$ cat src/rtl/ddr_rfifo_filler.sv
`default_nettype none
// ============================================================================
// Module   : ddr_rfifo_filler
// Brief    : Fetches a block of 32-bit words over AXI4 read bursts and pushes
//            them into the read-path async FIFO (write-clock domain).
// Revision : 1.0 - initial release
// ============================================================================
module ddr_rfifo_filler #(
  parameter int ADDR_W    = 28,
  parameter int CNT_W     = 20,
  parameter int BURST_LEN = 4,
  parameter int DATA_W    = 32
) (
  input  logic              wr_clk,
  input  logic              wr_rst,
  input  logic              start,
  input  logic [ADDR_W-1:0] base_addr,
  input  logic [CNT_W-1:0]  total_beats,
  output logic              busy,
  output logic              done,
  output logic              err,
  output logic [ADDR_W-1:0] m_araddr,
  output logic [7:0]        m_arlen,
  output logic              m_arvalid,
  input  logic              m_arready,
  input  logic [DATA_W-1:0] m_rdata,
  input  logic [1:0]        m_rresp,
  input  logic              m_rlast,
  input  logic              m_rvalid,
  output logic              m_rready,
  output logic              fifo_wr_en,
  output logic [DATA_W-1:0] fifo_wr_data,
  input  logic              fifo_full,
  input  logic              fifo_almost_full
);

  localparam logic [CNT_W-1:0]  c_BURST_CNT = CNT_W'(BURST_LEN);
  localparam logic [8:0]        c_BURST_LEN = 9'(BURST_LEN);
  localparam logic [ADDR_W-1:0] c_WORD_MSK  = ~ADDR_W'(3);

  typedef enum logic [2:0] {
    S_IDLE   = 3'd0,
    S_CHECK  = 3'd1,
    S_ADDR   = 3'd2,
    S_DATA   = 3'd3,
    S_SETTLE = 3'd4
  } state_t;

  state_t              r_state;
  logic [ADDR_W-1:0]   r_addr;
  logic [CNT_W-1:0]    r_remaining;
  logic [8:0]          r_len;
  logic [8:0]          r_beat_cnt;
  logic                r_settle;
  logic                r_busy;
  logic                r_done;
  logic                r_err;
  logic [ADDR_W-1:0]   r_araddr;
  logic [7:0]          r_arlen;
  logic                r_arvalid;

  logic [8:0]          w_next_len;
  logic                w_rready;
  logic                w_accept;
  logic                w_last_beat;
  logic [ADDR_W-1:0]   w_len_bytes;

  always_comb begin
    w_next_len = c_BURST_LEN;
    if (r_remaining < c_BURST_CNT) begin
      w_next_len = r_remaining[8:0];
    end
  end

  assign w_rready    = (r_state == S_DATA) && !fifo_full;
  assign w_accept    = w_rready && m_rvalid;
  assign w_last_beat = (r_beat_cnt == (r_len - 9'd1));
  assign w_len_bytes = ADDR_W'({r_len, 2'b00});

  assign busy         = r_busy;
  assign done         = r_done;
  assign err          = r_err;
  assign m_araddr     = r_araddr;
  assign m_arlen      = r_arlen;
  assign m_arvalid    = r_arvalid;
  assign m_rready     = w_rready;
  assign fifo_wr_en   = w_accept;
  assign fifo_wr_data = (r_state == S_DATA) ? m_rdata : '0;

  always_ff @(posedge wr_clk) begin
    if (wr_rst) begin
      r_state     <= S_IDLE;
      r_addr      <= '0;
      r_remaining <= '0;
      r_len       <= '0;
      r_beat_cnt  <= '0;
      r_settle    <= 1'b0;
      r_busy      <= 1'b0;
      r_done      <= 1'b0;
      r_err       <= 1'b0;
      r_araddr    <= '0;
      r_arlen     <= '0;
      r_arvalid   <= 1'b0;
    end else begin
      r_done <= 1'b0;
      case (r_state)
        S_IDLE: begin
          if (start) begin
            r_addr      <= base_addr & c_WORD_MSK;
            r_remaining <= total_beats;
            r_err       <= 1'b0;
            if (total_beats == '0) begin
              r_done <= 1'b1;
            end else begin
              r_busy  <= 1'b1;
              r_state <= S_CHECK;
            end
          end
        end
        S_CHECK: begin
          // Almost-full low guarantees room for a whole burst.
          if (!fifo_almost_full && !fifo_full) begin
            r_len     <= w_next_len;
            r_araddr  <= r_addr;
            r_arlen   <= 8'(w_next_len - 9'd1);
            r_arvalid <= 1'b1;
            r_state   <= S_ADDR;
          end
        end
        S_ADDR: begin
          if (m_arready) begin
            r_arvalid  <= 1'b0;
            r_beat_cnt <= '0;
            r_addr     <= r_addr + w_len_bytes;
            r_state    <= S_DATA;
          end
        end
        S_DATA: begin
          if (w_accept) begin
            r_beat_cnt  <= r_beat_cnt + 9'd1;
            r_remaining <= r_remaining - CNT_W'(1);
            // Beat count ends the burst; rlast is only cross-checked.
            if ((m_rresp != 2'b00) || (m_rlast != w_last_beat)) begin
              r_err <= 1'b1;
            end
            if (w_last_beat) begin
              r_settle <= 1'b0;
              r_state  <= S_SETTLE;
            end
          end
        end
        S_SETTLE: begin
          if (!r_settle) begin
            r_settle <= 1'b1;
          end else if (r_remaining == '0) begin
            r_busy  <= 1'b0;
            r_done  <= 1'b1;
            r_state <= S_IDLE;
          end else begin
            r_state <= S_CHECK;
          end
        end
        default: r_state <= S_IDLE;
      endcase
    end
  end

endmodule
`default_nettype wire

$ cat config.mk
export PLATFORM = ihp-sg13g2
export DESIGN_NAME = ddr_rfifo_filler
export DESIGN_NICKNAME = d
export VERILOG_FILES = /design/src/rtl/ddr_rfifo_filler.sv
export SDC_FILE = /design/constraint.sdc
export NUM_CORES = 1
export LEC_CHECK = 0
export ABC_CLOCK_PERIOD_IN_PS = 1700
export BUFFER_PORTS_ARGS = -buffer_cell sg13g2_buf_2
export CAP_MARGIN = 20
export CORE_UTILIZATION = 40
export DETAILED_ROUTE_END_ITERATION = 6
export PLACE_DENSITY = 0.71
export SLEW_MARGIN = 5
export SYNTH_ARGS = -nofsm -noshare
export SYNTH_HDL_FRONTEND = slang
export SYNTH_SLANG_ARGS = --single-unit
$ cat constraint.sdc
create_clock -name wr_clk -period 1.7 [get_ports wr_clk]
set_input_delay 0.34 -clock wr_clk [delete_from_list [all_inputs] [get_ports wr_clk]]
set_output_delay 0.34 -clock wr_clk [all_outputs]
set_load 0.05 [all_outputs]
==> qor.txt, run 1 <==
Top_reg_cell synth = dfrbpq_1
Cts bufs inserted = 17
Fillers = 1547
Setup tns final = 0 ps
Pre-CTS worst setup slack = 220 ps
Worst EP arrival = 1260 ps
Slew Limit Fails = 0
GPL Wtd Cong = 0.598
Synth cell count leaders = dfrbpq_1, nand2_1, a21oi_1
Crit path top cell by count = buf_2
Internal power = 0.00488 W
Root Buffer = buf_8
Synth Instances = 734
Antenna fix cells = 0
Max clock buf depth = 2
Status = finished, violations left
Standard-cell row count = 42
DR vias = 5707
DIE WIDTH = 198 µm
Synth Cell Area = 10700 µm²
CTS tree = done
Final WL = 24.5 mm
IO buf count = 159
Die ar. = 39300 µm²
GRT overflow = 0
FMAX = 626 MHz
Total track usage = 0.0821
P_sw = 0.00121 W
Multi-input logic area = 5200 µm²
Final Hold Violating Endpoints = 0
Hold WC Path Type = in -> reg
Max FO, Critical Path = 8
Setup repair bufs after CTS = 0
CP cell instances = buf_1 -> nand3b_1 -> buf_4 -> buf_2 -> nor2_1 -> buf_2
Routed WL per cell = 24.1 µm
1st-iter DRT viols = 312
Post-route ant nets = 0
Register area share after synthesis = 0.436
Final setup viols = 0
Flop pwr share = 0.537
Register area = 4650 µm²
Antenna violations before repair = 0
Period utilization = 0.939
Die H = 198 µm
Yosys top cell by area = dfrbpq_1
DRC = 0
Core Util, Final = 0.522
Vias in the first global route = 5882
Critical path type = reg -> out
Top cells by area in the synthesized netlist = dfrbpq_1, nand2_1, a21oi_1, o21ai_1, nor2_1
Worst-path clk slew = 30 ps
Yosys cell types = 40
Min Tclk post-route = 1600 ps
RSZ-0062 raised after global routing = false
Pin count of the biggest net entering global routing = 17
Pins over their fanout limit = 1
H-tree depth = 4
Tap cells = 0
Worst skew pair latency = 300 ps
DRT Pass-1 Iters = 5
Violated checks = max-fanout violations
Count leader, synth = dfrbpq_1
Peak supply drop = 9.79 mV
Switch share = 0.199
Via density = 5.62
Seq cells post-synth = 95
Ports = 164
WP data required = 1360 ps
Logic pwr share = 0.120
Slew @ Worst Pin = 327 ps
Layout cell share with drive strength beyond 1 = 0.199
Avg Cell Area, Syn = 14.5 µm²
Max stage delay on crit path = 220 ps
Final worst slack = 103 ps
Global-route wire length before repair = 37.5 mm
TritonCTS sink count = 95
Initial Utilization = 0.413
Slew HR = 0.869
Max Cap Viol = 0
Part of the power in the clock network = 0.343
Share of the synthesized area in the top cell type = 0.436
Total number of yosys warnings = 1
Layout Skew = 6.72 ps
Static Leakage = 833 nW
Core area = 25800 µm²
CP Capture Type = primary output
DP Wirelength = 20.0 mm
Crit-path slowest cell = dfrbpq_1
Area Overhead vs Synth = 26.4%
Pwr dens = 451 nW/µm²
Nets@finish = 1107
Startpoint Class = flip-flop
## placed cells by master (no fill, tap or decap), types with 3 or more instances in the layout
master | Yosys | routed
buf_16 | 1 | 16
nor3_1 | 24 | 24
and4_1 | 3 | 3
a221oi_1 | 6 | 6
nor4_2 | 4 | 4
o21ai_1 | 56 | 56
and2_1 | 46 | 45
nor4_1 | 19 | 19
nand3_1 | 13 | 13
and3_1 | 8 | 8
buf_1 | 49 | 74
nor2b_1 | 14 | 14
a21o_1 | 10 | 10
nor2_1 | 66 | 66
nand3b_1 | 8 | 8
a22oi_1 | 31 | 31
tiehi | 1 | 95
mux2_1 | 9 | 9
nand4_1 | 16 | 16
buf_2 | 12 | 168
nor3_2 | 3 | 3
nand2b_1 | 20 | 19
xnor2_1 | 3 | 3
dfrbpq_1 | 95 | 95
inv_1 | 16 | 17
xor2_1 | 8 | 8
a21oi_1 | 71 | 71
or4_1 | 4 | 4
nand2_1 | 94 | 94
## stage by stage
stage | cell area [µm²] | std cells | power [W] | hold slack [ps]
4_1_cts | 13500 | 1016 | 0.00612 | 205
5_1_grt | 13500 | 1016 | 0.00629 | 205
3_5_place_dp | 12700 | 998 | 0.00401 | 292
6_report | 13500 | 1016 | 0.00609 | 219
3_3_place_gp | 12700 | 998 | 0.00400 | 288
2_1_floorplan | 11400 | 829 | 0.00378 | 277
## power by group through the flow
stage          clock (W)  sequential [W]  combinational (W)
6_report         0.00209         0.00327           0.000728
5_1_grt          0.00220         0.00328           0.000812
4_1_cts          0.00213         0.00327           0.000721
3_5_place_dp           0         0.00330           0.000715
3_3_place_gp           0         0.00329           0.000704
2_1_floorplan          0         0.00329           0.000488
## registers in the layout, summed over array words and instances, names as in the netlist, 3 cells and up
signal and cells:
r_remaining 20, r_len 3, r_state 3, r_addr 26, r_beat_cnt 9, m_arlen 3
m_araddr 26
## cell families (layout without fill, tap and decap cells)
kind of cell,after synthesis,in the layout,share of synthesized area
and+or+nand+nor,350,350,0.294
AOI/OAI and AO/OA,176,176,0.162
DFF,95,95,0.436
buffers and inverters,91,278,0.0759
xor gates and xnor gates,11,11,0.0150
muxes,9,9,0.0153
other,2,97,0.00136
## layout make-up
type | count | area share
inverters | 17 | 0.00727
multi-input cells | 546 | 0.385
flip-flops and latches | 95 | 0.345
tie cells | 97 | 0.0522
clock buffers | 17 | 0.0556
clock inverters | 1 | 0.000404
repair buffers | 243 | 0.154
## path summary, 6_finish.rpt
check,from,to,slack [ps],cells past startpoint
worst max-delay path,r_state[2],m_rready,100,6
worst min-delay path,wr_rst,r_remaining[16],220,2
worst max register to register,r_len[1],r_addr[18],270,8
worst min register to register,m_araddr[25],m_araddr[25],300,2
## per-layer routing
metal   up-vias  wire length, µm  track usage
Metal5        -                0            0
Metal4        0              603      0.00135
Metal3      108            10100        0.126
Metal2     2528            13700        0.211
Metal1     3071                -            -
## critical path, delay by kind of cell, from the launching register on
| family | cells | cell delay, ps |
|---|---|---|
| DFF | 1 | 220 |
| buffers and inverters | 4 | 520 |
| and+or+nand+nor | 2 | 210 |
## timing repair
item,CTS,global route
setup endpoints to repair,1,22
hold buffers,0,0
resized for setup,1,6
(Power assumes the default switching activity.)
==> inputs of run 2 (changes only) <==
--- a/config.mk
+++ b/config.mk
@@ -6,11 +6,12 @@
 export NUM_CORES = 1
 export LEC_CHECK = 0
 export ABC_CLOCK_PERIOD_IN_PS = 1700
-export BUFFER_PORTS_ARGS = -buffer_cell sg13g2_buf_2
 export CAP_MARGIN = 20
+export CORE_ASPECT_RATIO = 0.9
 export CORE_UTILIZATION = 40
 export DETAILED_ROUTE_END_ITERATION = 6
-export PLACE_DENSITY = 0.71
+export DONT_BUFFER_PORTS = 1
+export PLACE_DENSITY = 0.64
 export SLEW_MARGIN = 5
 export SYNTH_ARGS = -nofsm -noshare
 export SYNTH_HDL_FRONTEND = slang
==> qor.txt, run 2 (synthesis gave the netlist of run 1 again) <==
Period utilization = 0.931 (-0.00860)
Layout Skew = 15.3 ps (+8.61 ps)
Area Overhead vs Synth = 17.4%
Slew Limit Fails = 0 (unchanged)
TritonCTS sink count = 95 (unchanged)
Nets@finish = 956 (-14%)
Total power = 0.00598 W (-1.8%)
Hold WC Path Type = in -> reg
DRC = 0 (unchanged)
Global-route wire length before repair = 35.7 mm (-4.7%)
Root Buffer = buf_8
Initial Utilization = 0.411 (-0.00236)
RSZ-0062 raised after global routing = false
Max Cap Viol = 0 (unchanged)
Pwr dens = 477 nW/µm² (+5.7%)
Final setup viols = 0 (unchanged)
Max FO, Critical Path = 8 (unchanged)
Pin count of the biggest net entering global routing = 92 (+75)
Tap cells = 0 (unchanged)
Worst EP arrival = 1240 ps (-20 ps)
Reg2Reg Depth = 8 (unchanged)
Final Hold Violating Endpoints = 0 (unchanged)
Metal3 WL post-DR = 10.1 mm (-0.54%)
Pins over their fanout limit = 1 (unchanged)
Internal reg-to-reg setup slack = 230 ps (-40 ps)
H-tree depth = 4 (unchanged)
Antenna violations before repair = 0 (unchanged)
Slew @ Worst Pin = 370 ps (+42.9 ps)
Layout cell share with drive strength beyond 1 = 0.0844 (-0.114)
Max clock buf depth = 2 (unchanged)
IO buf count = 0 (-100%)
Most common cell after layout, fill and taps aside = tiehi
Ports = 164 (unchanged)
FMAX = 632 MHz (+0.92%)
CTS tree = done
Worst setup startpoint = r_state[0]
Standard-cell row count = 40 (-4.8%)
1st-iter DRT viols = 319 (+2.2%)
Peak supply drop = 13.7 mV (+40%)
Startpoint Class = flip-flop
Setup tns final = 0 ps (unchanged)
Total track usage = 0.0791 (-0.00302)
Worst-path clk slew = 30 ps (about the same)
Violated checks = max-fanout violations
Most frequent cells in the layout = tiehi, nand2_1, dfrbpq_1, a21oi_1, nor2_1
Static Leakage = 901 nW (+8.2%)
GPL Wtd Cong = 0.480 (-20%)
DIE WIDTH = 207 µm (+4.5%)
Critical R2R Capture = r_addr[18]
Vias in the first global route = 5278 (-10%)
Via density = 5.96 (+6.2%)
Slew HR = 0.852 (-0.0171)
Metal4 routed wirelength = 366 µm (-39%)
Core area = 26000 µm² (+0.58%)
Final WL = 22.9 mm (-6.3%)
Core Util, Final = 0.482 (-0.0401)
Reg-to-Reg Start = r_len[1]
CP Capture Type = primary output
Routed WL per cell = 26.5 µm (+10%)
Antenna fix cells = 0 (unchanged)
Hold WS = 122 ps (-96.8 ps)
Min Tclk post-route = 1580 ps (-14.6 ps)
Status = finished, violations left
WL Metal2 = 12.5 mm (-9.2%)
Cts bufs inserted = 17 (unchanged)
DRT Pass-1 Iters = 4 (-1)
Die ar. = 39300 µm² (about the same)
DR vias = 5159 (-9.6%)
Critical path type = reg -> out
Worst skew pair latency = 310 ps (about the same)
Die H = 190 µm (-4.2%)
GRT overflow = 0 (unchanged)
CP endpoint = fifo_wr_data[26]
WP data required = 1360 ps (about the same)
DP Wirelength = 17.9 mm (-10%)
Post-route ant nets = 0 (unchanged)
-- run 2: repair_timing --
action,4_1_cts,5_1_grt
setup buffers,1,3
hold buffers,0,0
resized for setup,4,4
pin swaps,0,1
endpoints found under the setup margin,18,18
-- run 2: worst max-delay path, stage by stage (launching register included) --
cell	delay (ps)
dfrbpq_2	220
nor2b_2	130
and2_2	150
buf_4	120
buf_4	110
and2_1	110
buf_8	90
-- run 2: metal layers --
metal,vias up,GRT usage,share of wire
Metal2,2336,0.195,0.54
Metal3,52,0.127,0.44
Metal1,2771,-,-
Metal4,0,0.000111,0.016
Metal5,-,0,0
-- run 2: per-stage QoR --
stage | cells | area [µm²] | worst slack [ps]
detailed placement | 843 | 11700 | 202
floorplan | 829 | 11400 | 301
CTS | 862 | 12500 | 10.9
global route | 865 | 12500 | 8.58
global placement | 843 | 11700 | 216
finish | 865 | 12500 | 118
-- run 2: area by class of cell --
type	instances	area, µm²
Clock buffer	17	749
Clock inverter	1	5.44
Fill cell	1565	13500
Inverter	17	98.0
Multi-Input combinational cell	546	5200
Sequential cell	95	4660
Tie cell	97	704
Timing Repair Buffer	92	1110
-- run 2: power by group --
| part | switching (W) | internal [W] |
|---|---|---|
| sequential | 0.000113 | 0.00319 |
| clock | 0.000673 | 0.00141 |
| combinational | 0.000364 | 0.000224 |
-- run 2: worst min path at each step --
| stage | endpoint | start | slack, ps | cells past startpoint |
|---|---|---|---|---|
| 3_5_place_dp | r_remaining[18] | r_remaining[18] | 300 | 2 |
| 5_1_grt | r_addr[12] | base_addr[12] | 110 | 2 |
| 6_report | r_remaining[13] | wr_rst | 120 | 1 |
| 2_1_floorplan | r_remaining[18] | r_remaining[18] | 280 | 2 |
| 3_3_place_gp | r_remaining[18] | r_remaining[18] | 300 | 2 |
| 4_1_cts | r_remaining[9] | total_beats[9] | 130 | 2 |
==> inputs of run 3 (changes only) <==
--- a/config.mk
+++ b/config.mk
@@ -12,6 +12,7 @@
 export DETAILED_ROUTE_END_ITERATION = 6
 export DONT_BUFFER_PORTS = 1
 export PLACE_DENSITY = 0.64
+export RECOVER_POWER = 50
 export SLEW_MARGIN = 5
 export SYNTH_ARGS = -nofsm -noshare
 export SYNTH_HDL_FRONTEND = slang
==> qor.txt, run 3 (synthesis gave the netlist of run 1 again) <==
Worst EP arrival = 1240 ps (about the same)
Max Cap Viol = 0 (unchanged)
CP cell instances = nor2b_2 -> and2_2 -> buf_4 -> buf_4 -> and2_1 -> buf_8
Initial Utilization = 0.411 (unchanged)
Min Tclk post-route = 1580 ps (-2.30 ps)
CP Capture Type = primary output
Root Buffer = buf_8
Global-route wire length before repair = 35.7 mm (unchanged)
Worst-path clk slew = 30 ps (about the same)
Static Leakage = 903 nW (+0.21%)
GRT overflow = 0 (unchanged)
Max stage delay on crit path = 220 ps (about the same)
Antenna fix cells = 0 (unchanged)
Layout Skew = 14.3 ps (-1.03 ps)
Total track usage = 0.0791 (unchanged)
Slew HR = 0.794 (-0.0583)
Pin count of the biggest net entering global routing = 92 (unchanged)
Pwr dens = 479 nW/µm² (+0.40%)
Crit path top cell by count = buf_4
Part of the power in the clock network = 0.349 (about the same)
Logic pwr share = 0.097 (about the same)
DIE WIDTH = 207 µm (unchanged)
Flop pwr share = 0.554 (about the same)
Worst skew pair latency = 310 ps (about the same)
Violated checks = max-fanout violations
Via density = 6.00 (+0.58%)
Tap cells = 0 (unchanged)
Peak supply drop = 13.7 mV (about the same)
Top sig layer = Metal5
1st-iter DRT viols = 336 (+5.3%)
Metal4 routed wirelength = 379 µm (+3.6%)
Die H = 190 µm (unchanged)
Most frequent cells in the layout = tiehi, nand2_1, dfrbpq_1, a21oi_1, nor2_1
DP Wirelength = 17.9 mm (unchanged)
Hold_buf cts = 0 (unchanged)
Setup tns final = 0 ps (unchanged)
TritonCTS sink count = 95 (unchanged)
CP Buf/Inv Count = 3 (unchanged)
Most common cell after layout, fill and taps aside = tiehi
Nets@finish = 956 (unchanged)
RSZ-0062 raised after global routing = false
Core area = 26000 µm² (unchanged)
Layout cell share with drive strength beyond 1 = 0.0728 (-0.0116)
Internal power = 0.00482 W (-0.14%)
Cts bufs inserted = 17 (unchanged)
DRT Pass-1 Iters = 4 (unchanged)
Startpoint Class = flip-flop
Die ar. = 39300 µm² (unchanged)
Critical path type = reg -> out
Final setup viols = 0 (unchanged)
CTS tree = done
P_sw = 0.00115 W (-0.25%)
DRC = 0 (unchanged)
Ports = 164 (unchanged)
Post-route ant nets = 0 (unchanged)
Slew Limit Fails = 0 (unchanged)
Status = finished, violations left
Metal3 WL post-DR = 10.0 mm (-0.40%)
Final WL = 22.9 mm (about the same)
Routed WL per cell = 26.5 µm (about the same)
Period utilization = 0.929 (-0.00135)
Final Hold Violating Endpoints = 0 (unchanged)
GPL Wtd Cong = 0.480 (unchanged)
Antenna violations before repair = 0 (unchanged)
IO buf count = 0 (unchanged)
Standard-cell row count = 40 (unchanged)
Vias in the first global route = 5278 (unchanged)
Crit-path slowest cell = dfrbpq_2
DR vias = 5189 (+0.58%)
FMAX = 633 MHz (+0.15%)
WL Metal2 = 12.5 mm (about the same)
Slew @ Worst Pin = 516 ps (+146 ps)
Pre-CTS worst setup slack = 202 ps (unchanged)
Delay-heaviest family, CP = simple AND/OR/NAND/NOR gates
Area Overhead vs Synth = 16.7%
H-tree depth = 4 (unchanged)
Max FO, Critical Path = 8 (unchanged)
Switch share = 0.192 (about the same)
Pins over their fanout limit = 1 (unchanged)
Final worst slack = 120 ps (+2.30 ps)
WP data required = 1360 ps (about the same)
Hold WC Path Type = in -> reg
Max clock buf depth = 2 (unchanged)
[run 3: cell count changes in the layout (fill, tap and decap cells not counted)]
cell | previous run | this run
nor4_2 | 4 | 2
buf_8 | 26 | 24
nor3_1 | 24 | 25
buf_1 | 53 | 60
nor3_2 | 3 | 2
buf_2 | 12 | 7
nor4_1 | 19 | 21
[run 3: what timing repair did]
action,CTS,global route
endpoints found under the setup margin,18,18
resized for setup,4,4
pin swaps,0,1
setup buffers,1,3
[run 3: final cells by class]
type | instances | area (µm²)
clock inverters | 1 | 5.44
flip-flops and latches | 95 | 4660
fillers | 1574 | 13500
inverters | 17 | 98.0
tie cells | 97 | 704
repair buffers | 92 | 1070
clock buffers | 17 | 749
multi-input cells | 546 | 5170
[run 3: per-layer routing]
| layer | up-vias | GRT usage |
|---|---|---|
| Metal1 | 2772 | - |
| Metal2 | 2340 | 0.195 |
| Metal3 | 71 | 0.127 |
| Metal4 | 6 | 0.000111 |
| Metal5 | - | 0 |
[run 3: power groups by stage]
| stage | clock [W] | sequential (W) | combinational (W) |
|---|---|---|---|
| final | 0.00208 | 0.00330 | 0.000580 |
| after global routing | 0.00222 | 0.00332 | 0.000653 |
| after CTS | 0.00213 | 0.00330 | 0.000582 |
| after detailed placement | 0 | 0.00333 | 0.000577 |
| after global placement | 0 | 0.00333 | 0.000572 |
| after floorplan | 0 | 0.00329 | 0.000488 |
[run 3: worst paths after layout]
check / startpoint / to / slack (ps) / depth (start not counted)
hold reg to reg: r_remaining[18] / r_remaining[18] / 300 / 2
setup reg to reg: r_remaining[2] / r_remaining[9] / 210 / 7
hold / removal: wr_rst / r_remaining[13] / 120 / 1
setup / recovery: r_state[0] / fifo_wr_data[26] / 120 / 6
[run 3: stage by stage]
stage                      util  cell area [µm²]  hold WS (ps)  std cells  total power [W]
after floorplan               -            11400           277        829          0.00378
after global placement    0.451            11700           296        843          0.00390
after detailed placement  0.451            11700           300        843          0.00391
after CTS                 0.481            12500           133        862          0.00602
after global routing      0.479            12500           110        865          0.00619
final                     0.479            12500           122        865          0.00597
[run 3: worst register-to-register path, delay by kind of cell, from the launching register on]
| family | cells | stage delay, ps |
|---|---|---|
| buffers and inverters | 1 | 180 |
| and+or+nand+nor | 4 | 770 |
| AOI/OAI and AO/OA | 2 | 210 |
| DFF | 1 | 200 |
